This run uses the IHP SG13G2 PDK with a modified .lib file. The gates' delay, capacitance and power values were changed, so the results differ from those of the original IHP SG13G2. The other PDK files (.lef, .gds, wire RC) are unchanged.

## src/rtl/display_scanout_if.sv

```systemverilog
// Scan-out bus: frame-buffer read port, host swap handshake and display PHY outputs.
// master = scan-out engine, slave = its environment (buffers, writer, PHY).
interface display_scanout_if #(
    parameter int ADDR_W = 20
);
    logic              enable;
    logic              swap_req;
    logic              swap_ack;
    logic              disp_sel;
    logic              re0;
    logic              re1;
    logic [ADDR_W-1:0] addr;
    logic [7:0]        r0, b0, g0;
    logic [7:0]        r1, b1, g1;
    logic [7:0]        pix_r, pix_g, pix_b;
    logic              de;
    logic              hsync;
    logic              vsync;
    logic              frame_start;

    modport master (
        input  enable, swap_req, r0, b0, g0, r1, b1, g1,
        output swap_ack, disp_sel, re0, re1, addr,
               pix_r, pix_g, pix_b, de, hsync, vsync, frame_start
    );

    modport slave (
        output enable, swap_req, r0, b0, g0, r1, b1, g1,
        input  swap_ack, disp_sel, re0, re1, addr,
               pix_r, pix_g, pix_b, de, hsync, vsync, frame_start
    );
endinterface

```

## src/rtl/display_scanout.sv

```systemverilog
// Raster scan-out engine: ping-pong frame-buffer reader with raster timing and
// frame-boundary buffer swaps; one register stage between issue and display.
module display_scanout #(
    parameter int H_ACTIVE = 100,
    parameter int H_FP     = 4,
    parameter int H_SYNC   = 8,
    parameter int H_BP     = 4,
    parameter int V_ACTIVE = 100,
    parameter int V_FP     = 2,
    parameter int V_SYNC   = 2,
    parameter int V_BP     = 2,
    parameter int ADDR_W   = 20
) (
    input  logic              clk,
    input  logic              reset,
    display_scanout_if.master bus
);
    localparam int H_TOTAL = H_ACTIVE + H_FP + H_SYNC + H_BP;
    localparam int V_TOTAL = V_ACTIVE + V_FP + V_SYNC + V_BP;
    localparam int HW      = $clog2(H_TOTAL);
    localparam int VW      = $clog2(V_TOTAL);

    localparam logic [HW-1:0] H_ACT  = HW'(H_ACTIVE);
    localparam logic [HW-1:0] H_LAST = HW'(H_TOTAL - 1);
    localparam logic [HW-1:0] HS_BEG = HW'(H_ACTIVE + H_FP);
    localparam logic [HW-1:0] HS_END = HW'(H_ACTIVE + H_FP + H_SYNC);
    localparam logic [VW-1:0] V_ACT  = VW'(V_ACTIVE);
    localparam logic [VW-1:0] V_LAST = VW'(V_TOTAL - 1);
    localparam logic [VW-1:0] VS_BEG = VW'(V_ACTIVE + V_FP);
    localparam logic [VW-1:0] VS_END = VW'(V_ACTIVE + V_FP + V_SYNC);

    typedef enum logic {IDLE, SCAN} state_t;

    state_t            r_state;
    logic [HW-1:0]     r_h;
    logic [VW-1:0]     r_v;
    logic [ADDR_W-1:0] r_cnt;
    logic [ADDR_W-1:0] r_hold;
    logic              r_sel, r_pend, r_ack;
    logic              r_de, r_hs, r_vs, r_fs, r_sel_d;

    logic              w_scan, w_active, w_boundary, w_start, w_swap;
    logic              w_hs, w_vs, w_fs;
    logic [23:0]       w_pix;

    assign w_scan     = (r_state == SCAN);
    assign w_active   = w_scan && (r_h < H_ACT) && (r_v < V_ACT);
    assign w_boundary = w_scan && (r_h == H_LAST) && (r_v == V_LAST);
    assign w_start    = (r_state == IDLE) && bus.enable;
    // A request arriving on the boundary cycle itself is honoured there.
    assign w_swap     = (w_boundary || w_start) && (r_pend || bus.swap_req);
    assign w_hs       = w_scan && (r_h >= HS_BEG) && (r_h < HS_END);
    assign w_vs       = w_scan && (r_v >= VS_BEG) && (r_v < VS_END);
    assign w_fs       = w_scan && (r_h == '0) && (r_v == '0);

    always_ff @(posedge clk) begin
        if (reset) begin
            r_state <= IDLE;
            r_h     <= '0;
            r_v     <= '0;
            r_cnt   <= '0;
            r_hold  <= '0;
            r_sel   <= 1'b0;
            r_pend  <= 1'b0;
            r_ack   <= 1'b0;
            r_de    <= 1'b0;
            r_hs    <= 1'b0;
            r_vs    <= 1'b0;
            r_fs    <= 1'b0;
            r_sel_d <= 1'b0;
        end else begin
            r_ack <= w_swap;
            if (w_swap) begin
                r_sel  <= ~r_sel;
                r_pend <= 1'b0;
            end else if (bus.swap_req) begin
                r_pend <= 1'b1;
            end

            case (r_state)
                IDLE: begin
                    r_h <= '0;
                    r_v <= '0;
                    if (bus.enable) r_state <= SCAN;
                end
                SCAN: begin
                    // r_hold keeps the last issued address visible during blanking.
                    if (w_active) begin
                        r_hold <= r_cnt;
                        r_cnt  <= r_cnt + ADDR_W'(1);
                    end
                    if (r_h == H_LAST) begin
                        r_h <= '0;
                        r_v <= (r_v == V_LAST) ? '0 : r_v + 1'b1;
                    end else begin
                        r_h <= r_h + 1'b1;
                    end
                    if (w_boundary) begin
                        r_cnt  <= '0;
                        r_hold <= '0;
                        if (!bus.enable) r_state <= IDLE;
                    end
                end
                default: r_state <= IDLE;
            endcase

            r_de    <= w_active;
            r_hs    <= w_hs;
            r_vs    <= w_vs;
            r_fs    <= w_fs;
            r_sel_d <= r_sel;
        end
    end

    assign bus.re0      = w_active && !r_sel;
    assign bus.re1      = w_active &&  r_sel;
    assign bus.addr     = w_active ? r_cnt : r_hold;
    assign bus.swap_ack = r_ack;
    assign bus.disp_sel = r_sel;

    // Buffer data arrives one cycle after re, lining up with the delayed de.
    assign w_pix = !r_de   ? 24'd0 :
                   r_sel_d ? {bus.g1, bus.b1, bus.r1} : {bus.g0, bus.b0, bus.r0};

    assign bus.pix_r       = w_pix[7:0];
    assign bus.pix_b       = w_pix[15:8];
    assign bus.pix_g       = w_pix[23:16];
    assign bus.de          = r_de;
    assign bus.hsync       = r_hs;
    assign bus.vsync       = r_vs;
    assign bus.frame_start = r_fs;
endmodule
```

## src/flat_wrapper.sv

```systemverilog
// flat-port wrapper written by rule: the top's interface ports become plain ports
module display_scanout_flat 
#(
    parameter int H_ACTIVE = 100,
    parameter int H_FP     = 4,
    parameter int H_SYNC   = 8,
    parameter int H_BP     = 4,
    parameter int V_ACTIVE = 100,
    parameter int V_FP     = 2,
    parameter int V_SYNC   = 2,
    parameter int V_BP     = 2,
    parameter int ADDR_W   = 20
)
  (clk, reset, bus_enable, bus_swap_req, bus_r0, bus_b0, bus_g0, bus_r1, bus_b1, bus_g1, bus_swap_ack, bus_disp_sel, bus_re0, bus_re1, bus_addr, bus_pix_r, bus_pix_g, bus_pix_b, bus_de, bus_hsync, bus_vsync, bus_frame_start);
  display_scanout_if #(.ADDR_W(ADDR_W)) bus_i ();
  input  logic clk;
  input  logic reset;
  input wire logic [$bits(bus_i.enable)-1:0] bus_enable;
  input wire logic [$bits(bus_i.swap_req)-1:0] bus_swap_req;
  input wire logic [$bits(bus_i.r0)-1:0] bus_r0;
  input wire logic [$bits(bus_i.b0)-1:0] bus_b0;
  input wire logic [$bits(bus_i.g0)-1:0] bus_g0;
  input wire logic [$bits(bus_i.r1)-1:0] bus_r1;
  input wire logic [$bits(bus_i.b1)-1:0] bus_b1;
  input wire logic [$bits(bus_i.g1)-1:0] bus_g1;
  output wire logic [$bits(bus_i.swap_ack)-1:0] bus_swap_ack;
  output wire logic [$bits(bus_i.disp_sel)-1:0] bus_disp_sel;
  output wire logic [$bits(bus_i.re0)-1:0] bus_re0;
  output wire logic [$bits(bus_i.re1)-1:0] bus_re1;
  output wire logic [$bits(bus_i.addr)-1:0] bus_addr;
  output wire logic [$bits(bus_i.pix_r)-1:0] bus_pix_r;
  output wire logic [$bits(bus_i.pix_g)-1:0] bus_pix_g;
  output wire logic [$bits(bus_i.pix_b)-1:0] bus_pix_b;
  output wire logic [$bits(bus_i.de)-1:0] bus_de;
  output wire logic [$bits(bus_i.hsync)-1:0] bus_hsync;
  output wire logic [$bits(bus_i.vsync)-1:0] bus_vsync;
  output wire logic [$bits(bus_i.frame_start)-1:0] bus_frame_start;
  assign bus_i.enable = bus_enable;
  assign bus_i.swap_req = bus_swap_req;
  assign bus_i.r0 = bus_r0;
  assign bus_i.b0 = bus_b0;
  assign bus_i.g0 = bus_g0;
  assign bus_i.r1 = bus_r1;
  assign bus_i.b1 = bus_b1;
  assign bus_i.g1 = bus_g1;
  assign bus_swap_ack = bus_i.swap_ack;
  assign bus_disp_sel = bus_i.disp_sel;
  assign bus_re0 = bus_i.re0;
  assign bus_re1 = bus_i.re1;
  assign bus_addr = bus_i.addr;
  assign bus_pix_r = bus_i.pix_r;
  assign bus_pix_g = bus_i.pix_g;
  assign bus_pix_b = bus_i.pix_b;
  assign bus_de = bus_i.de;
  assign bus_hsync = bus_i.hsync;
  assign bus_vsync = bus_i.vsync;
  assign bus_frame_start = bus_i.frame_start;
  display_scanout #(.H_ACTIVE(H_ACTIVE), .H_FP(H_FP), .H_SYNC(H_SYNC), .H_BP(H_BP), .V_ACTIVE(V_ACTIVE), .V_FP(V_FP), .V_SYNC(V_SYNC), .V_BP(V_BP), .ADDR_W(ADDR_W)) u_core (.clk(clk), .reset(reset), .bus(bus_i));
endmodule
```

## config.mk

```make
export PLATFORM = ihp-sg13g2
export DESIGN_NAME = display_scanout_flat
export DESIGN_NICKNAME = d
export VERILOG_FILES = /design/src/rtl/display_scanout_if.sv /design/src/rtl/display_scanout.sv /design/src/flat_wrapper.sv
export SDC_FILE = /design/constraint.sdc
export NUM_CORES = 1
export LEC_CHECK = 0
export ABC_AREA = 1
export BUFFER_PORTS_ARGS = -buffer_cell sg13g2_buf_2
export CAP_MARGIN = 20
export CORE_MARGIN = 20
export CORE_UTILIZATION = 40
export DETAILED_ROUTE_END_ITERATION = 12
export LIB_FILES = /design/modified/sg13g2_stdcell_typ_1p20V_25C.lib
export PLACE_DENSITY = 0.71
export SYNTH_ARGS = -nofsm -noshare
export SYNTH_HDL_FRONTEND = slang
export SYNTH_SLANG_ARGS = --single-unit
```

## constraint.sdc

```tcl
create_clock -name clk -period 2.19 [get_ports clk]
set_input_delay 0.438 -clock clk [delete_from_list [all_inputs] [get_ports clk]]
set_output_delay 0.438 -clock clk [all_outputs]
set_load 0.01 [all_outputs]
```

## ihp-sg13g2_excerpts/config.mk

```make
# Some lines of ihp-sg13g2/config.mk
# A value set with ?= is a default, which the design's own settings replace.
export DONT_USE_CELLS += \
sg13g2_lgcp_1 \
sg13g2_sighold \
sg13g2_slgcp_1 \
sg13g2_dfrbp_2
export CORE_MARGIN ?= 17.5
export PLACE_DENSITY ?= 0.65
export MIN_ROUTING_LAYER    ?= Metal2
export MAX_ROUTING_LAYER    ?= Metal5
```

## ihp-sg13g2_excerpts/tech.lef

```lef
# Some lines of ihp-sg13g2/lef/sg13g2_tech.lef
LAYER Metal1
  TYPE ROUTING ;
  DIRECTION HORIZONTAL ;
  PITCH 0.42 ;
  WIDTH 0.16 ;
END Metal1
LAYER Metal2
  TYPE ROUTING ;
  DIRECTION VERTICAL ;
  PITCH 0.48 ;
  WIDTH 0.20 ;
END Metal2
LAYER Metal3
  TYPE ROUTING ;
  DIRECTION HORIZONTAL ;
  PITCH 0.42 ;
  WIDTH 0.20 ;
END Metal3
LAYER Metal4
  TYPE ROUTING ;
  DIRECTION VERTICAL ;
  PITCH 0.48 ;
  WIDTH 0.20 ;
END Metal4
LAYER Metal5
  TYPE ROUTING ;
  DIRECTION HORIZONTAL ;
  PITCH 0.42 ;
  WIDTH 0.20 ;
END Metal5
# Some lines of ihp-sg13g2/lef/sg13g2_stdcell.lef
SITE CoreSite
  CLASS CORE ;
  SIZE 0.48 BY 3.78 ;
END CoreSite
```

## ihp-sg13g2_excerpts/setRC.tcl

```tcl
# Some lines of ihp-sg13g2/setRC.tcl
# kohm/um and pF/um, for estimates until the routed wires are extracted.
set_layer_rc -layer Metal2 -resistance 2.53519E-03 -capacitance 1.69121E-04
set_layer_rc -layer Metal3 -resistance 1.54329E-03 -capacitance 1.82832E-04
set_layer_rc -layer Metal4 -resistance 6.31424E-04 -capacitance 1.66454E-04
set_layer_rc -layer Metal5 -resistance 6.84051E-04 -capacitance 8.57431E-05
set_wire_rc -signal -resistance 2.07259E-03 -capacitance 1.73072E-04
set_wire_rc -clock -resistance 2.48603E-03 -capacitance 1.44812E-04
```

## ihp-sg13g2_excerpts/modified/cells.lib

```liberty
/* Modified .lib (not the original IHP SG13G2 values) */
/* Excerpt of the modified library that the flow read. It holds, for a selection of cell families,
   the type with the most instances after synthesis (run 1). Some cells of the worst setup path
   after synthesis (run 1) are included. Some of that path's arcs have their delay table, with only
   the index points near the path's slews and loads. Where several tables fit an arc's edges, the
   slowest sets its delay; tables that set no delay on this path are left out. The other tables are
   samples, cut to their first index points. Other cells, attributes and tables are omitted. */
/* /design/modified/sg13g2_stdcell_typ_1p20V_25C.lib (modified) */
library (sg13g2_stdcell_typ_1p20V_25C) {
  delay_model : table_lookup;
  capacitive_load_unit (1,pf);
  leakage_power_unit : "1pW";
  time_unit : "1ns";
  voltage_unit : "1V";
  input_threshold_pct_fall : 50;
  input_threshold_pct_rise : 50;
  nom_voltage : 1.2;
  output_threshold_pct_fall : 50;
  output_threshold_pct_rise : 50;
  slew_lower_threshold_pct_fall : 20;
  slew_lower_threshold_pct_rise : 20;
  slew_upper_threshold_pct_fall : 80;
  slew_upper_threshold_pct_rise : 80;
  power_lut_template (POWER_7x7ds1) {
    variable_1 : input_transition_time;
    variable_2 : total_output_net_capacitance;
  }
  lu_table_template (TIMING_DELAY_7x7ds1) {
    variable_1 : input_net_transition;
    variable_2 : total_output_net_capacitance;
  }
  power_lut_template (passive_POWER_7x1ds1) {
    variable_1 : input_transition_time;
  }
  cell (sg13g2_a21oi_1) {
    area : 9.072;
    cell_leakage_power : 115.622;
    pin (Y) {
      direction : "output";
      function : "!((A1*A2)+B1)";
      max_capacitance : 0.3;
      timing () {
        related_pin : "B1";
        timing_sense : negative_unate;
        timing_type : combinational;
        when : "(A1 * !A2)";
        cell_rise (TIMING_DELAY_7x7ds1) {
          index_1 ("0.0186, 0.0966");
          index_2 ("0.001, 0.0234");
          values ( \
            "0.0588549, 0.236583", \
            "0.0950607, 0.283448" \
          );
        }
      }
    }
    pin (A1) {
      direction : "input";
      capacitance : 0.00235086;
    }
    pin (A2) {
      direction : "input";
      capacitance : 0.0023786;
    }
    pin (B1) {
      direction : "input";
      capacitance : 0.00224507;
    }
  }
  cell (sg13g2_and3_1) {
    area : 12.7008;
    cell_leakage_power : 256.659;
    pin (X) {
      direction : "output";
      function : "(A*B*C)";
      max_capacitance : 0.3;
      timing () {
        related_pin : "A";
        timing_sense : positive_unate;
        timing_type : combinational;
        cell_rise (TIMING_DELAY_7x7ds1) {
          index_1 ("0.0186, 0.0966");
          index_2 ("0.001, 0.0234, 0.039");
          values ( \
            "0.0701223, 0.129096, 0.163387", \
            "0.094926, 0.154298, 0.188814" \
          );
        }
      }
    }
    pin (A) {
      direction : "input";
      capacitance : 0.00230751;
    }
    pin (B) {
      direction : "input";
      capacitance : 0.00228811;
    }
    pin (C) {
      direction : "input";
      capacitance : 0.00229546;
    }
  }
  cell (sg13g2_buf_1) {
    area : 7.2576;
    cell_leakage_power : 107.007;
    pin (X) {
      direction : "output";
      function : "A";
      max_capacitance : 0.3;
      timing () {
        related_pin : "A";
        timing_sense : positive_unate;
        timing_type : combinational;
        cell_rise (TIMING_DELAY_7x7ds1) {
          index_1 ("0.0966, 0.174");
          index_2 ("0.001, 0.0234, 0.039, 0.0648");
          values ( \
            "0.0655497, 0.11789, 0.152371, 0.209105", \
            "0.0819925, 0.134915, 0.169331, 0.22616" \
          );
        }
      }
    }
    pin (A) {
      direction : "input";
      capacitance : 0.00233129;
    }
  }
  cell (sg13g2_dfrbpq_1) {
    area : 48.9888;
    cell_leakage_power : 505.411;
    pin (Q) {
      direction : "output";
      function : "IQ";
      max_capacitance : 0.3;
      timing () {
        related_pin : "CLK";
        timing_sense : non_unate;
        timing_type : rising_edge;
        cell_fall (TIMING_DELAY_7x7ds1) {
          index_1 ("0.0186, 0.0966, 0.174");
          index_2 ("0.001, 0.0234, 0.039");
          values ( \
            "0.157371, 0.2133, 0.248606", \
            "0.195732, 0.25179, 0.287235", \
            "0.221521, 0.277549, 0.312955" \
          );
        }
      }
    }
    pin (CLK) {
      direction : "input";
      capacitance : 0.00238192;
      internal_power () {
        rise_power (passive_POWER_7x1ds1) {
          index_1 ("0.0186, 0.0966, 0.174");
          values ( \
            "0.00938978, 0.00906142, 0.00908386" \
          );
        }
      }
    }
    pin (D) {
      direction : "input";
      capacitance : 0.00122087;
    }
    pin (RESET_B) {
      direction : "input";
      capacitance : 0.00437453;
    }
    ff (IQ,IQN) {
      clear : "RESET_B'";
      clocked_on : "CLK";
      next_state : "D";
    }
  }
  cell (sg13g2_inv_1) {
    area : 5.4432;
    cell_leakage_power : 91.3546;
    pin (Y) {
      direction : "output";
      function : "!(A)";
      max_capacitance : 0.3;
      internal_power () {
        related_pin : "A";
        rise_power (POWER_7x7ds1) {
          index_1 ("0.0186, 0.0966, 0.174");
          index_2 ("0.001, 0.0234");
          values ( \
            "0.00191315, 0.00246019", \
            "0.00191258, 0.00215567", \
            "0.00214376, 0.00208549" \
          );
        }
      }
    }
    pin (A) {
      direction : "input";
      capacitance : 0.00289612;
    }
  }
  cell (sg13g2_inv_2) {
    area : 7.2576;
    pin (Y) {
      direction : "output";
      function : "!(A)";
      max_capacitance : 0.6;
      timing () {
        related_pin : "A";
        timing_sense : negative_unate;
        timing_type : combinational;
        cell_fall (TIMING_DELAY_7x7ds1) {
          index_1 ("0.0186, 0.0966");
          index_2 ("0.001, 0.0468, 0.078");
          values ( \
            "0.0155725, 0.0645002, 0.0955404", \
            "0.0307963, 0.105524, 0.139536" \
          );
        }
      }
    }
    pin (A) {
      direction : "input";
      capacitance : 0.00573163;
    }
  }
  cell (sg13g2_nand2_1) {
    area : 7.2576;
    cell_leakage_power : 138.93;
    pin (Y) {
      direction : "output";
      function : "!(A*B)";
      max_capacitance : 0.3;
    }
    pin (A) {
      direction : "input";
      capacitance : 0.00274163;
    }
    pin (B) {
      direction : "input";
      capacitance : 0.00282921;
    }
  }
  cell (sg13g2_nand2_2) {
    area : 10.8864;
    pin (Y) {
      direction : "output";
      function : "!(A*B)";
      max_capacitance : 0.6;
      timing () {
        related_pin : "A";
        timing_sense : negative_unate;
        timing_type : combinational;
        cell_fall (TIMING_DELAY_7x7ds1) {
          index_1 ("0.0186, 0.0966, 0.174");
          index_2 ("0.001, 0.0468, 0.078");
          values ( \
            "0.0371971, 0.172173, 0.26128", \
            "0.06521, 0.227646, 0.317836", \
            "0.0810156, 0.27583, 0.371553" \
          );
        }
      }
    }
    pin (A) {
      direction : "input";
      capacitance : 0.00531204;
    }
    pin (B) {
      direction : "input";
      capacitance : 0.00542747;
    }
  }
  cell (sg13g2_nor2_1) {
    area : 7.2576;
    cell_leakage_power : 99.5082;
    pin (Y) {
      direction : "output";
      function : "!(A+B)";
      max_capacitance : 0.3;
      internal_power () {
        related_pin : "B";
        rise_power (POWER_7x7ds1) {
          index_1 ("0.0186, 0.0966");
          index_2 ("0.001, 0.0234");
          values ( \
            "0.00167468, 0.00198792", \
            "0.00161214, 0.00179802" \
          );
        }
      }
    }
    pin (A) {
      direction : "input";
      capacitance : 0.00264539;
    }
    pin (B) {
      direction : "input";
      capacitance : 0.00253958;
    }
  }
  cell (sg13g2_nor2_2) {
    area : 10.8864;
    pin (Y) {
      direction : "output";
      function : "!(A+B)";
      max_capacitance : 0.3;
      timing () {
        related_pin : "B";
        timing_sense : negative_unate;
        timing_type : combinational;
        cell_rise (TIMING_DELAY_7x7ds1) {
          index_1 ("0.0186, 0.0966");
          index_2 ("0.001, 0.0234");
          values ( \
            "0.0279548, 0.0893855", \
            "0.0464264, 0.119918" \
          );
        }
      }
    }
    pin (A) {
      direction : "input";
      capacitance : 0.00504889;
    }
    pin (B) {
      direction : "input";
      capacitance : 0.00487576;
    }
  }
  cell (sg13g2_tiehi) {
    area : 7.2576;
    cell_leakage_power : 77.8086;
    pin (L_HI) {
      direction : "output";
      function : "1";
    }
  }
}
```

Results with the modified .lib:
---- Yosys cells after proc, flatten, opt, wreduce, memory -nomap -nowiden ----
Cells that the tools add are included.
storage, ports and cells
  logic and storage cells ................. 63
  register bits ........................... 63
  bits of input ports ..................... 52
  output and inout port bits .............. 52
operators by class
  mux-type cells .......................... 14
  $lt $le $gt $ge ......................... 6
  reduce and logical (&&, ||, !) cells .... 22
  equal/unequal tests ..................... 3
  $add $sub $neg .......................... 3
  bitwise operators ....................... 2
operator list
  kind                   number
  $mux 20                4
  $mux 24                2
  $lt 7x7->1 const B     4
  $pmux 7 s2             2
  $mux 7                 3
  $add 20x1->20 const B  1
  $add 7x1->7 const B    2
  $eq 7x7->1 const B     2
  $ge 7x7->1 const B     2
  $logic_and 1x1->1      14
  $logic_not 7->1        2
  $logic_or 1x1->1       2
  $mux 1                 2
  $ne 2x2->1 const B     1
  $not 1->1              2
  $pmux 1 s2             1
  $reduce_and 2->1       1
  $reduce_bool 2->1      1
  $reduce_or 2->1        1
  $logic_not 1->1        1

---- Logic depth before layout (Yosys ltp) ----
Gate-level depths: netlist (run 1).
  word-level depth ........................ 6
  depth in mapped cells ................... 13
  gate-level depth less buffers ........... 13

---- Worst setup path after synthesis (run 1) ----
OpenSTA, ideal clock, no wires.
  kind .................................... register -> output
  start point ............................. reg u_core.r_h[2]
  end point ............................... out bus_addr[10]
  buffers on the path ..................... 1
  slack ................................... 0.779 ns
  cell stages (with the launch flop) ...... 12
  arrival ................................. 0.973 ns
  required time ........................... 1.752 ns
  path through ............................ dfrbpq_1 > nor2_2 > inv_2 > nor2_2 > nor2_1 > nor2_2 > nand2_2 > inv_1 > buf_1 > nor2b_1 > a21oi_1 > inv_1
on the way
  cells in the longest elaborated chain, start to end .. 4
ends and longest elaborated chain
  item                             RTL line                RTL
  from (decl)                      display_scanout.sv:35   logic [HW-1:0] r_h;
  from (signal assigned)           display_scanout.sv:96   r_h <= r_h + 1'b1;
  $lt 7x7->1                       display_scanout.sv:47   assign w_active = w_scan && (r_h < H_ACT) && (r_v < V_ACT);
  $logic_and 1x1->1 (2 in series)  display_scanout.sv:47
  $mux 20                          display_scanout.sv:117  assign bus.addr = w_active ? r_cnt : r_hold;
  to (decl)                        flat_wrapper.sv:30      output wire logic [$bits(bus_i.addr)-1:0] bus_addr;
No other way between the ends.

---- Final worst setup path (run 1) ----
  start point ............................. reg u_core.r_h[2]
  end point ............................... out bus_addr[6]
The elaborated chain is that of the path after synthesis.

---- Use of the excerpt's cells after synthesis (run 1) ----
instances and area
  cell                           number  total area (um2)
  nor2_1                         112     812.9
  inv_1                          72      391.9
  dfrbpq_1                       63      3086.3
  a21oi_1                        27      244.9
  buf_1                          19      137.9
  nand2_1                        4       29.0
  and3_1                         3       38.1
  nand2_2                        3       32.7
  nor2_2                         3       32.7
  inv_2                          3       21.8
  tiehi                          1       7.3
  types not in the excerpt (12)  134     1337.1
  all cells                      444     6172.5

---- Worst setup path after synthesis (run 1), arc by arc ----
OpenSTA, ideal clock, no wires.
launch
  kind .................................... register -> output
  launch clock arrival .................... 0.0000 ns
arc by arc
  cell      pins    transitions  input slew (ns)  load (pF)  cell delay (ns)
  dfrbpq_1  CLK->Q  rise->fall   0.0000           0.0106     0.1722
  nor2_2    A->Y    fall->rise   0.0429           0.0058     0.0554
  inv_2     A->Y    rise->fall   0.0416           0.0097     0.0308
  nor2_2    B->Y    fall->rise   0.0224           0.0048     0.0392
  nor2_1    B->Y    rise->fall   0.0365           0.0051     0.0336
  nor2_2    A->Y    fall->rise   0.0282           0.0054     0.0500
  nand2_2   A->Y    rise->fall   0.0396           0.0278     0.1279
  inv_1     A->Y    fall->rise   0.1279           0.0253     0.1322
  buf_1     A->X    rise->rise   0.1122           0.0261     0.1272
  nor2b_1   A->Y    rise->fall   0.0908           0.0022     0.0409
  a21oi_1   B1->Y   fall->rise   0.0259           0.0055     0.0985
  inv_1     A->Y    rise->fall   0.1009           0.0100     0.0650
at the end point
  arrival ................................. 0.9729 ns
  required time ........................... 1.7520 ns
  slack ................................... 0.7791 ns

Results with the modified .lib:
==> results.txt, run 1 <==
----------------------------------------------------
[Synthesis]
  Number of distinct standard cells referenced by the synthesized netlist ... 23
  Cell types with the highest counts after synthesis ... nor2_1 (112), nor3_1 (82), inv_1 (72)
  Syn_area_per_cell ... 13.90 sq um
  Xor and xnor area share after synthesis ... 0
  Library cell with the largest summed area after synthesis ... dfrbpq_1
  Synth Instances ... ~440
  Yosys warning total ... 1
  Top area cells in the synthesized netlist ... dfrbpq_1 (50%), nor2_1 (13%), nor3_1 (12%), inv_1 (6.3%), a21oi_1 (4.0%)
  Top FF cell, synth ... dfrbpq_1
  Simple-Gate Fraction of Synth Area ... 0.3616
  Synth Cell Area ... 6173 sq um
  Dominant combinational cell family by area after synthesis ... simple AND/OR/NAND/NOR gates
  Share of the synthesized area in compound gates (AO/OA/AOI/OAI) ... 0.04790
  Top cell type's share of synthesized area ... 0.5000
  Share of synthesized area occupied by flip-flops and latches ... 0.5000
  Leading cell type by number of instances after synthesis ... nor2_1
  Synthesis-stage register bit count ... 63
  Mux contribution to synthesized area ... 0

[Global routing]
  Number of global-route vias before repair ... roughly 3300
  Number of antenna violations at the first check in global routing ... 0
  Total global routing overflow ... 0
  Global-route usage over all layers ... 0.06412
  Maximum number of pins on one net before global-route repair ... 17
  Global-route wire length before repair ... 19580 um

[Job]
  Number of maximum-capacitance constraint violations ... 0

[Worst setup path]
  Worst endpoint required time ... about 1.8 ns
  Cells on worst reg2reg path ... 15
  Cell with the most instances on the worst path ... nor2_2
  Flop2flop setup slack ... 0.44 ns
  Worst path cell trace ... nor2_2 > inv_2 > nor2_2 > nor2_1 > nor2_2 > nand2_2 > inv_2 > buf_1 > buf_1 > nor2b_1 > a21oi_1 > inv_1 > buf_2
  Cell with the biggest individual delay on the critical path ... dfrbpq_1
  Crit. End Element ... output port
  Crit Reg-Reg Startpoint ... u_core.r_h[2]$_SDFF_PP0_
  Path type of the worst setup path ... flop to output port
  Number of buffers and inverters on the critical path ... 6
  Worst Path Arrival ... 1.49 ns
  Highest net fanout along the worst path ... 8
  Startpoint types ... flop
  Critical Path Max Stage Delay ... 0.19 ns
  Worst reg2reg endpoint ... u_core.r_cnt[17]$_SDFFE_PP0P_
  Kind of cell adding the most delay to the critical path ... buffers and inverters

[Hold path]
  Min-delay worst type ... flop to flop
  Destination of the worst hold path ... u_core.r_h[0]$_SDFF_PP0_
  Number of cells on the worst hold path ... 1
  Critical hold path startpoint ... u_core.r_h[0]$_SDFF_PP0_

[Power]
  P per Cell Area ... approximately 300 nW/um^2
  Leakage power ... 602.2 nW
  Worst voltage drop across the vdd grid ... between 6 and 7 mV

[Place]
  Weighted congestion reported at the end of routability-driven placement ... between 0.4 and 0.5
  Standard cell area after detailed placement ... between 7000 and 8000 sq um
  I/O Buffers ... 103
  HPWL reported at the end of detailed placement ... 10230 um
  DP Worst Slack ... a little under 0.5 ns
  Number of placed instances, taps included ... 614

[Floorplan]
  Horiz. Die Dim ... 164.2 um
  Number of tap cells inserted ... 0
  Std-Cell Core Area ... 14980 sq um
  IO Pins ... around 100
  Std cell rows ... 32
  Total die area ... 26970 sq um
  DIE HEIGHT ... 164.2 um
  Effective utilization at floorplan ... 0.4121

[Timing]
  Worst Skew ... 0.003686 ns
  Setup ws final ... between 0.2 and 0.3 ns
  Final Cycle Share ... 0.8815
  Slew Limit Fails ... 0
  Max Clock Freq ... 0.5180 GHz
  Number of endpoints failing setup at the final stage ... 0
  Setup repair after global routing missed its margin ... no
  Actual slew at the worst max-slew pin ... 0.2908 ns
  Pins over their fanout limit ... 1
  Sum of negative setup slack ... 0 ns
  Total count of hold-check failures in the final report ... 0
  Relative slew slack ... 0.8840
  Final min period ... 1.930 ns

[Layout]
  Multi-input logic area ... 2527 sq um
  Syn-to-layout area delta ... 29.54%
  Count of placed standard cells in the final layout, fillers left out ... 632
  Area taken by flip-flops and latches ... 3086 sq um
  Number of antenna repair diodes ... 0
  Count of fill cells added during filler insertion ... about 880
  Post-layout utilization of the core ... 0.5338
  Fraction of final layout cells sized beyond drive strength 1 ... 0.2199
  # nets final ... approximately 690
  Layout Cell Area excl Fill ... ~8000 sq um

[Routing]
  Via total after detailed routing ... 3191
  Residual antenna-violating net count after detailed routing ... 0
  Router iterations before antenna repair ... 4
  Drt total wl ... ~13000 um
  Average wire per standard cell ... approximately 20 um
  Routed vias/inst ... 5.049
  Number of violations reported at the end of detailed-routing iteration 0 ... 143
  Residual DRC count ... 0

[Run status]
  Run status ... finished, violations left
  Violations in the final reports ... fanout limit

[Clock tree]
  CTS HTree Levels ... 4
  Clock network latency to the later pin of the worst-skew pair ... approximately 0.25 ns
  Clock tree from TritonCTS ... built
  TritonCTS sink count ... 63
  Inserted Clock Buffers ... 17
  Clk pin slew, worst setup/hold paths ... 0.02 ns
  Clock Tree Buf Depth ... 2
  Buffer count from post-CTS setup fixing ... 0
  Cell at the root of the clock tree ... buf_4

----------------------------------------------------
==> cells in the final DEF (no fill, tap or decap) <==
master      n
a21oi_1    27
a21oi_2     1
a221oi_1    1
a22oi_1     2
and2_1      2
and3_1      3
and4_1      1
buf_1      24
buf_2     104
buf_4       1
buf_8      16
dfrbpq_1   63
inv_1      71
inv_2       4
nand2_1     4
nand2_2     3
nand3_1     1
nand4_1     1
nor2_1    112
nor2_2      3
nor2b_1    24
nor3_1     82
nor3_2      2
nor4_1     12
nor4_2      5
tiehi      63
==> logic make-up (layout without fill, tap and decap cells) <==
family | after synthesis | after routing
other | 1 | 63
AOI/OAI and AO/OA | 31 | 31
buffers and inverters | 94 | 220
DFF | 63 | 63
and+or+nand+nor | 255 | 255
==> how the worst max path moves through the flow <==
stage	end	from	cells past startpoint
after detailed placement	bus_addr[5]	u_core.r_h[2]$_SDFF_PP0_	13
final	bus_addr[6]	u_core.r_h[2]$_SDFF_PP0_	13
after global placement	bus_addr[4]	u_core.r_h[2]$_SDFF_PP0_	13
after floorplan	bus_addr[10]	u_core.r_h[2]$_SDFF_PP0_	11
after global routing	bus_addr[6]	u_core.r_h[2]$_SDFF_PP0_	13
after CTS	bus_addr[6]	u_core.r_h[2]$_SDFF_PP0_	13
==> routing by layer <==
metal	GRT usage	routed length [um]
Metal5	0	0
Metal4	0	247
Metal3	0.1041	5790
Metal2	0.1585	6468
==> sequential cells by signal, indices dropped and copies added (netlist names) <==
signal	cells
u_core.bus.de	1
u_core.bus.disp_sel	1
u_core.bus.frame_start	1
u_core.bus.hsync	1
u_core.bus.swap_ack	1
u_core.bus.vsync	1
u_core.r_cnt	20
u_core.r_h	7
u_core.r_hold	20
u_core.r_pend	1
u_core.r_sel_d	1
u_core.r_state	1
u_core.r_v	7
==> final cells by class <==
type | instances | area share
clock buffers | 18 | 0.05015
inverters | 75 | 0.05196
repair buffers | 127 | 0.1386
multi-input cells | 286 | 0.3161
flip-flops and latches | 63 | 0.3860
tie cells | 63 | 0.05718
==> power breakdown <==
part	internal (W)	switching (W)
Combinational	0.0000777	0.000113
Sequential	0.00135	0.00000721
Clock	0.000565	0.000293
Total	0.00199	0.000413
==> metrics by stage <==
step,power [W],hold WS (ns)
after floorplan,0.001458,0.2417
after global placement,0.001550,0.2617
after detailed placement,0.001554,0.2604
after CTS,0.002426,0.2679
after global routing,0.002506,0.2838
final,0.002405,0.2635
==> repair_timing <==
item                                    CTS  global route
endpoints found under the setup margin    0             1
hold buffers                              0             0
gates resized for setup                   0             1
==> worst reg2reg max path, stage delays in order (launching register included) <==
cell and delay (ns):
dfrbpq_1 0.19, nor2_2 0.06, inv_2 0.04, nor2_2 0.05, nor2_1 0.04, nor2_2 0.05
nand2_2 0.16, buf_1 0.14, buf_1 0.11, nor4_2 0.18, inv_2 0.06, nor4_2 0.14
nand2_2 0.16, nor4_2 0.12, nor2b_1 0.06, nor3_2 0.07
Power figures use the tool's default switching activity.
==> run 2, diff against run 1 <==
--- a/config.mk
+++ b/config.mk
@@ -10,8 +10,8 @@
 export CAP_MARGIN = 20
 export CORE_MARGIN = 20
-export CORE_UTILIZATION = 40
+export CORE_UTILIZATION = 57
 export DETAILED_ROUTE_END_ITERATION = 12
 export LIB_FILES = /design/modified/sg13g2_stdcell_typ_1p20V_25C.lib
-export PLACE_DENSITY = 0.71
+export PLACE_DENSITY = 0.94
 export SYNTH_ARGS = -nofsm -noshare
 export SYNTH_HDL_FRONTEND = slang
==> constraint.sdc (replaced) <==
create_clock -name clk -period 2.19 [get_ports clk]
set_input_delay 0.3285 -clock clk [delete_from_list [all_inputs] [get_ports clk]]
set_output_delay 0.3285 -clock clk [all_outputs]
set_load 0.01 [all_outputs]
Results with the modified .lib:
==> run 2 against run 1 <==
  * The run still ends with fanout limit unresolved
  * Register-to-register slack better by 0.14 ns
  * Sequential power about the same
  * First-iteration DRC count up 120%
  * Clock-buffer cell count unchanged
  * Global-route usage up 2.7 points
  * Via count up 8.0%
  * Wire length up 8.7%
  * Cell area about the same
  * Core utilization up 25 points
  * Critical endpoint is now bus_addr[3]
==> results.txt, run 2 (synthesized netlist as in run 1, its figures left out) <==
----------------------------------------------------
[Run status]
  Run status ... finished, violations left
  Violations in the final reports ... fanout limit

[Worst setup path]
  Worst Setup SP ... u_core.r_h[2]$_SDFF_PP0_
  Flop2flop setup slack ... 0.58 ns (+0.14 ns)
  Worst Path Arrival ... 1.57 ns (+0.08 ns)
  Critical path destination ... bus_addr[3]
  Cells on worst reg2reg path ... 12 (-3)
  Crit Reg-Reg Startpoint ... u_core.r_cnt[2]$_SDFFE_PP0P_
  Startpoint types ... flop
  Highest net fanout along the worst path ... 8 (unchanged)
  Worst reg2reg endpoint ... u_core.r_cnt[17]$_SDFFE_PP0P_
  Worst endpoint required time ... 1.86 ns (+0.11 ns)
  Crit. End Element ... output port
  Path type of the worst setup path ... flop to output port

[Routing]
  Average wire per standard cell ... 21.51 um (+8.7%)
  Router iterations before antenna repair ... 4 (unchanged)
  Residual DRC count ... 0 (unchanged)
  Via total after detailed routing ... 3446 (+8.0%)
  Number of violations reported at the end of detailed-routing iteration 0 ... 311 (+120%)
  Routed vias/inst ... 5.453 (+8.0%)
  Drt total wl ... 13600 um (+8.7%)
  Residual antenna-violating net count after detailed routing ... 0 (unchanged)

[Clock tree]
  TritonCTS sink count ... 63 (unchanged)
  Clock network latency to the later pin of the worst-skew pair ... 0.25 ns (about the same)
  Inserted Clock Buffers ... 17 (unchanged)
  Clock tree from TritonCTS ... built
  Cell at the root of the clock tree ... buf_4
  CTS HTree Levels ... 4 (unchanged)
  Buffer count from post-CTS setup fixing ... 0 (unchanged)
  Clk pin slew, worst setup/hold paths ... 0.02 ns (about the same)
  Clock Tree Buf Depth ... 2 (unchanged)
  Post-CTS Resized ... 0 (unchanged)
  Hold buffers post-CTS ... 0 (unchanged)

[Layout]
  Syn-to-layout area delta ... 29.51% (about the same)
  Commonest non-fill, non-tap cells in the layout ... nor2_1 (112), buf_2 (104), nor3_1 (82)
  # nets final ... 685 (unchanged)
  Number of antenna repair diodes ... 0 (unchanged)
  Fraction of final layout cells sized beyond drive strength 1 ... 0.2184 (-0.001582)
  Largest regs ... u_core.r_cnt x20, u_core.r_hold x20
  Count of placed standard cells in the final layout, fillers left out ... 632 (unchanged)
  Most common cell after layout, fill and taps aside ... nor2_1
  Count of fill cells added during filler insertion ... 449 (-49%)

[Timing]
  Max Clock Freq ... 0.5263 GHz (+1.6%)
  Slew Limit Fails ... 0 (unchanged)
  Number of endpoints failing setup at the final stage ... 0 (unchanged)
  Actual slew at the worst max-slew pin ... 0.2997 ns (+0.008914 ns)
  Final Cycle Share ... 0.8676 (-0.01389)
  Total count of hold-check failures in the final report ... 0 (unchanged)
  Worst Skew ... 0.002391 ns (-0.001295 ns)
  Final min period ... 1.900 ns (-0.03041 ns)
  Sum of negative setup slack ... 0 ns (unchanged)
  Pins over their fanout limit ... 1 (unchanged)
  Setup repair after global routing missed its margin ... no
  Relative slew slack ... 0.8805 (-0.003555)

[Floorplan]
  IO Pins ... 104 (unchanged)
  Effective utilization at floorplan ... 0.6058 (+0.1937)
  Number of tap cells inserted ... 0 (unchanged)
  Std cell rows ... 26 (-19%)
  Total die area ... 20750 sq um (-23%)
  Horiz. Die Dim ... 144.1 um (-12%)
  Std-Cell Core Area ... 10190 sq um (-32%)
  DIE HEIGHT ... 144.1 um (-12%)

[Power]
  P per Cell Area ... 300.8 nW/um^2 (about the same)
  Leakage power ... 216.7 nW (-64%)
  Worst voltage drop across the vdd grid ... 5.102 mV (-26%)
  Design Power ... 0.002405 W (about the same)

[Global routing]
  Global-route wire length before repair ... 21470 um (+9.6%)
  Number of global-route vias before repair ... 3309 (+0.79%)
  Total global routing overflow ... 0 (unchanged)
  Maximum number of pins on one net before global-route repair ... 17 (unchanged)
  Number of antenna violations at the first check in global routing ... 0 (unchanged)
  Global-route usage over all layers ... 0.09095 (+0.02683)

[Place]
  Number of placed instances, taps included ... 614 (unchanged)
  Weighted congestion reported at the end of routability-driven placement ... 0.5666 (+18%)
  HPWL reported at the end of detailed placement ... 11030 um (+7.9%)
  I/O Buffers ... 103 (unchanged)

[Job]
  Number of maximum-capacitance constraint violations ... 0 (unchanged)

[Hold path]
  Min-delay worst type ... input port to flop

----------------------------------------------------
## run 2: cell count changes in the layout (fill, tap and decap cells not counted)
cell and delta:
inv_2 -1, inv_1 +1
## run 2: worst min-delay path by stage
stage	startpoint	cells past startpoint	slack (ns)	end
final	reset	2	0.22	u_core.r_pend$_SDFFE_PP0P_
after floorplan	u_core.r_h[0]$_SDFF_PP0_	1	0.24	u_core.r_h[0]$_SDFF_PP0_
after detailed placement	u_core.r_h[0]$_SDFF_PP0_	1	0.27	u_core.r_h[0]$_SDFF_PP0_
after global placement	u_core.r_h[0]$_SDFF_PP0_	1	0.26	u_core.r_h[0]$_SDFF_PP0_
after global routing	reset	2	0.21	u_core.r_pend$_SDFFE_PP0P_
after CTS	reset	2	0.21	u_core.r_pend$_SDFFE_PP0P_
## run 2: per-layer routing
layer / share of wire / wire, um / global-route usage / vias to the layer above
Metal5: 0 / 0 / 0 / -
Metal4: 0.043 / 586 / 0.0006604 / 0
Metal3: 0.34 / 4653 / 0.1094 / 107
Metal2: 0.61 / 8358 / 0.2754 / 1547
Metal1: - / - / - / 1792
## run 2: stage by stage
step	instance area, sq um	hold WS [ns]	utilization	setup slack [ns]
after floorplan	6623	0.2417	-	0.8657
after global placement	7593	0.2562	0.7452	0.6698
after detailed placement	7593	0.2687	0.7452	0.5735
after CTS	7994	0.2139	0.7845	0.2866
after global routing	7994	0.2106	0.7845	0.1190
final	7994	0.2195	0.7845	0.2900
## run 2: worst max-delay path: stages, from the launching register on
cell and delay [ns]:
dfrbpq_1 0.19, nor2_2 0.06, inv_2 0.04, nor2_2 0.05, nor2_1 0.04, nor2_2 0.06, nand2_2 0.13, inv_1 0.11
buf_1 0.10, buf_1 0.12, buf_1 0.13, nor2b_1 0.05, a21oi_1 0.13, inv_1 0.05, buf_2 0.07
## run 2: area by class of cell
cell class	count	area [sq um]	share of cell area
flip-flops and latches	63	3086	0.3861
multi-input cells	286	2527	0.3162
repair buffers	127	1109	0.1387
tie cells	63	457.2	0.05719
inverters	75	413.7	0.05175
clock buffers	18	401.0	0.05016
## run 2: power breakdown
part | switching (W) | total [W] | internal (W)
Sequential | 0.00000784 | 0.00136 | 0.00135
Combinational | 0.000118 | 0.000195 | 0.0000776
Clock | 0.000288 | 0.000853 | 0.000565
==> run 3, diff against run 2 <==
Settings changed: BUFFER_PORTS_ARGS -buffer_cell sg13g2_buf_2 to default, CORE_UTILIZATION 57 to 40, DONT_BUFFER_PORTS from default to 1, PLACE_DENSITY 0.94 to 0.63.
Results with the modified .lib:
==> run 3 against run 2 <==
  * Core utilization fell by 32 points
  * Sequential cell count did not move
  * Critical path depth fell by 2
  * Cell area fell by 12%
  * Total power fell by 2.7%
  * Global-route usage fell by 3.5 points
  * Setup slack improved by 0.12 ns
  * Critical endpoint is now bus_addr[9]
  * Sequential share of layout area rose by 5.3 points
  * Final cell count fell by 17%
  * Largest cell class unchanged
  * Critical path type unchanged
  * Clock power rose by 0.8%
  * Non-clock buffer count fell by 107
  * The run still ends with fanout limit unresolved
==> results.txt, run 3 (synthesized netlist as in run 1, its figures left out) <==
----------------------------------------------------
[Run status]
  Violations in the final reports ... fanout limit
  Run status ... finished, violations left

[Place]
  HPWL reported at the end of detailed placement ... 9094 um (-18%)
  Number of placed instances, taps included ... 507 (-17%)
  I/O Buffers ... 0 (-100%)
  Standard cell area after detailed placement ... 6630 sq um (-13%)
  DP Worst Slack ... 0.6605 ns (+0.08700 ns)
  Weighted congestion reported at the end of routability-driven placement ... 0.4912 (-13%)

[Floorplan]
  Horiz. Die Dim ... 164.2 um (+14%)
  Total die area ... 26970 sq um (+30%)
  Std cell rows ... 32 (+23%)
  Effective utilization at floorplan ... 0.4121 (-0.1937)
  IO Pins ... 104 (unchanged)
  DIE HEIGHT ... 164.2 um (+14%)
  Number of tap cells inserted ... 0 (unchanged)
  Std-Cell Core Area ... 14980 sq um (+47%)

[Clock tree]
  Clock network latency to the later pin of the worst-skew pair ... 0.26 ns (about the same)
  Clock Tree Buf Depth ... 2 (unchanged)
  CTS HTree Levels ... 4 (unchanged)
  Buffer count from post-CTS setup fixing ... 0 (unchanged)
  TritonCTS sink count ... 63 (unchanged)
  Clk pin slew, worst setup/hold paths ... 0.02 ns (about the same)
  Clock tree from TritonCTS ... built
  Hold buffers post-CTS ... 0 (unchanged)
  Cell at the root of the clock tree ... buf_4
  Inserted Clock Buffers ... 17 (unchanged)
  Post-CTS Resized ... 0 (unchanged)

[Global routing]
  Number of global-route vias before repair ... 2834 (-14%)
  Maximum number of pins on one net before global-route repair ... 28 (+11)
  Number of antenna violations at the first check in global routing ... 0 (unchanged)
  Global-route wire length before repair ... 17280 um (-20%)
  Total global routing overflow ... 0 (unchanged)
  Global-route usage over all layers ... 0.05644 (-0.03451)

[Worst setup path]
  Highest net fanout along the worst path ... 8 (unchanged)
  Crit Reg-Reg Startpoint ... u_core.r_cnt[0]$_SDFFE_PP0P_
  Crit. End Element ... output port
  Flop2flop setup slack ... 0.68 ns (+0.10 ns)
  Worst endpoint required time ... 1.86 ns (about the same)
  Path type of the worst setup path ... flop to output port
  Cells on worst reg2reg path ... 12 (unchanged)
  Worst Path Arrival ... 1.45 ns (-0.12 ns)
  Startpoint types ... flop
  Worst reg2reg endpoint ... u_core.r_cnt[17]$_SDFFE_PP0P_

[Routing]
  Length of routed Metal3 wiring ... 5448 um (+17%)
  Average wire per standard cell ... 21.29 um (-1.0%)
  Wire length on Metal2 ... 5583 um (-33%)
  Drt total wl ... 11180 um (-18%)
  Via total after detailed routing ... 2793 (-19%)
  Residual antenna-violating net count after detailed routing ... 0 (unchanged)
  Routed vias/inst ... 5.320 (-2.4%)
  Top metal layer carrying routed signals ... Metal4
  Number of violations reported at the end of detailed-routing iteration 0 ... 143 (-54%)
  WL Metal4 ... 145 um (-75%)
  Residual DRC count ... 0 (unchanged)
  Router iterations before antenna repair ... 4 (unchanged)

[Power]
  Design Power ... 0.002339 W (-2.7%)
  Worst voltage drop across the vdd grid ... 3.191 mV (-37%)
  Leakage power ... 665.4 nW (+210%)
  P per Cell Area ... 332.6 nW/um^2 (+11%)

[Hold path]
  Critical hold path startpoint ... reset
  Min-delay worst type ... input port to flop
  Number of cells on the worst hold path ... 1 (-1)
  Destination of the worst hold path ... u_core.r_hold[14]$_SDFFE_PP0P_

[Layout]
  Count of fill cells added during filler insertion ... 947 (+110%)
  Number of antenna repair diodes ... 0 (unchanged)
  Largest regs ... u_core.r_cnt x20, u_core.r_hold x20
  # nets final ... 578 (-16%)
  Commonest non-fill, non-tap cells in the layout ... nor2_1 (112), nor3_1 (82), inv_1 (72)
  Multi-input logic area ... 2527 sq um (unchanged)
  Layout Cell Area excl Fill ... 7031 sq um (-12%)
  Syn-to-layout area delta ... 13.90%
  Fraction of final layout cells sized beyond drive strength 1 ... 0.06667 (-0.1517)
  Count of placed standard cells in the final layout, fillers left out ... 525 (-17%)
  Area taken by flip-flops and latches ... 3086 sq um (unchanged)
  Most common cell after layout, fill and taps aside ... nor2_1

[Timing]
  Final min period ... 1.776 ns (-0.1245 ns)
  Setup ws final ... 0.4145 ns (+0.1245 ns)
  Number of endpoints failing setup at the final stage ... 0 (unchanged)
  Slew Limit Fails ... 0 (unchanged)
  Final Cycle Share ... 0.8107 (-0.05684)
  Sum of negative setup slack ... 0 ns (unchanged)
  Worst Skew ... 0.006509 ns (+0.004118 ns)
  Actual slew at the worst max-slew pin ... 0.3162 ns (+0.01652 ns)
  Max Clock Freq ... 0.5632 GHz (+7.0%)
  Total count of hold-check failures in the final report ... 0 (unchanged)
  Setup repair after global routing missed its margin ... no
  Pins over their fanout limit ... 1 (unchanged)
  Relative slew slack ... 0.8739 (-0.006588)

[Job]
  Number of maximum-capacitance constraint violations ... 0 (unchanged)

----------------------------------------------------
==> run 3: changes by cell type in the layout (fill, tap and decap cells not counted), sizes merged <==
| cell | previous run | this run |
|---|---|---|
| buf | 145 | 38 |
==> run 3: where the power goes <==
part	switching [W]	internal [W]
combinational	0.0000901	0.0000310
sequential	0.00000884	0.00135
clock	0.000294	0.000565
total	0.000393	0.00194
==> run 3: final cells by class <==
class                      count  share of cell area
multi-input combinational    286              0.3595
clock buffer                  18             0.05703
tie                           63             0.06503
timing repair buffer          20             0.02065
inverter                      75             0.05884
sequential                    63              0.4390
==> run 3: worst max path at each step <==
stage / from / to / slack (ns) / cells after the start
finish: u_core.r_h[2]$_SDFF_PP0_ / bus_addr[9] / 0.41 / 12
global route: u_core.r_h[2]$_SDFF_PP0_ / bus_addr[16] / 0.22 / 12
CTS: u_core.r_v[4]$_SDFFE_PP0P_ / bus_addr[13] / 0.38 / 10
detailed placement: u_core.r_v[4]$_SDFFE_PP0P_ / bus_addr[12] / 0.66 / 10
global placement: u_core.r_v[4]$_SDFFE_PP0P_ / bus_addr[13] / 0.69 / 10
floorplan: u_core.r_cnt[0]$_SDFFE_PP0P_ / u_core.r_cnt[17]$_SDFFE_PP0P_ / 0.87 / 12
==> run 3: routing by layer <==
layer   GRT usage  vias to the layer above
Metal4          0                        0
Metal2     0.1325                     1192
Metal1          -                     1570
Metal3    0.09702                       31
Metal5          0                        -
==> run 3: metrics by stage <==
| stage | util | hold WS (ns) |
|---|---|---|
| 6_report | 0.4694 | 0.1287 |
| 5_1_grt | 0.4694 | 0.1120 |
| 4_1_cts | 0.4694 | 0.1289 |
| 3_5_place_dp | 0.4426 | 0.2628 |
| 3_3_place_gp | 0.4426 | 0.2644 |
| 2_1_floorplan | - | 0.2417 |
==> run 3: critical path: stages, from the launching register on <==
cell,delay [ns]
dfrbpq_1,0.19
nor2_2,0.06
inv_2,0.03
nor2_2,0.04
nor2_1,0.04
nor2_2,0.06
nand2_2,0.16
inv_1,0.08
buf_1,0.13
buf_1,0.13
nor2b_1,0.04
a21oi_1,0.13
inv_1,0.08
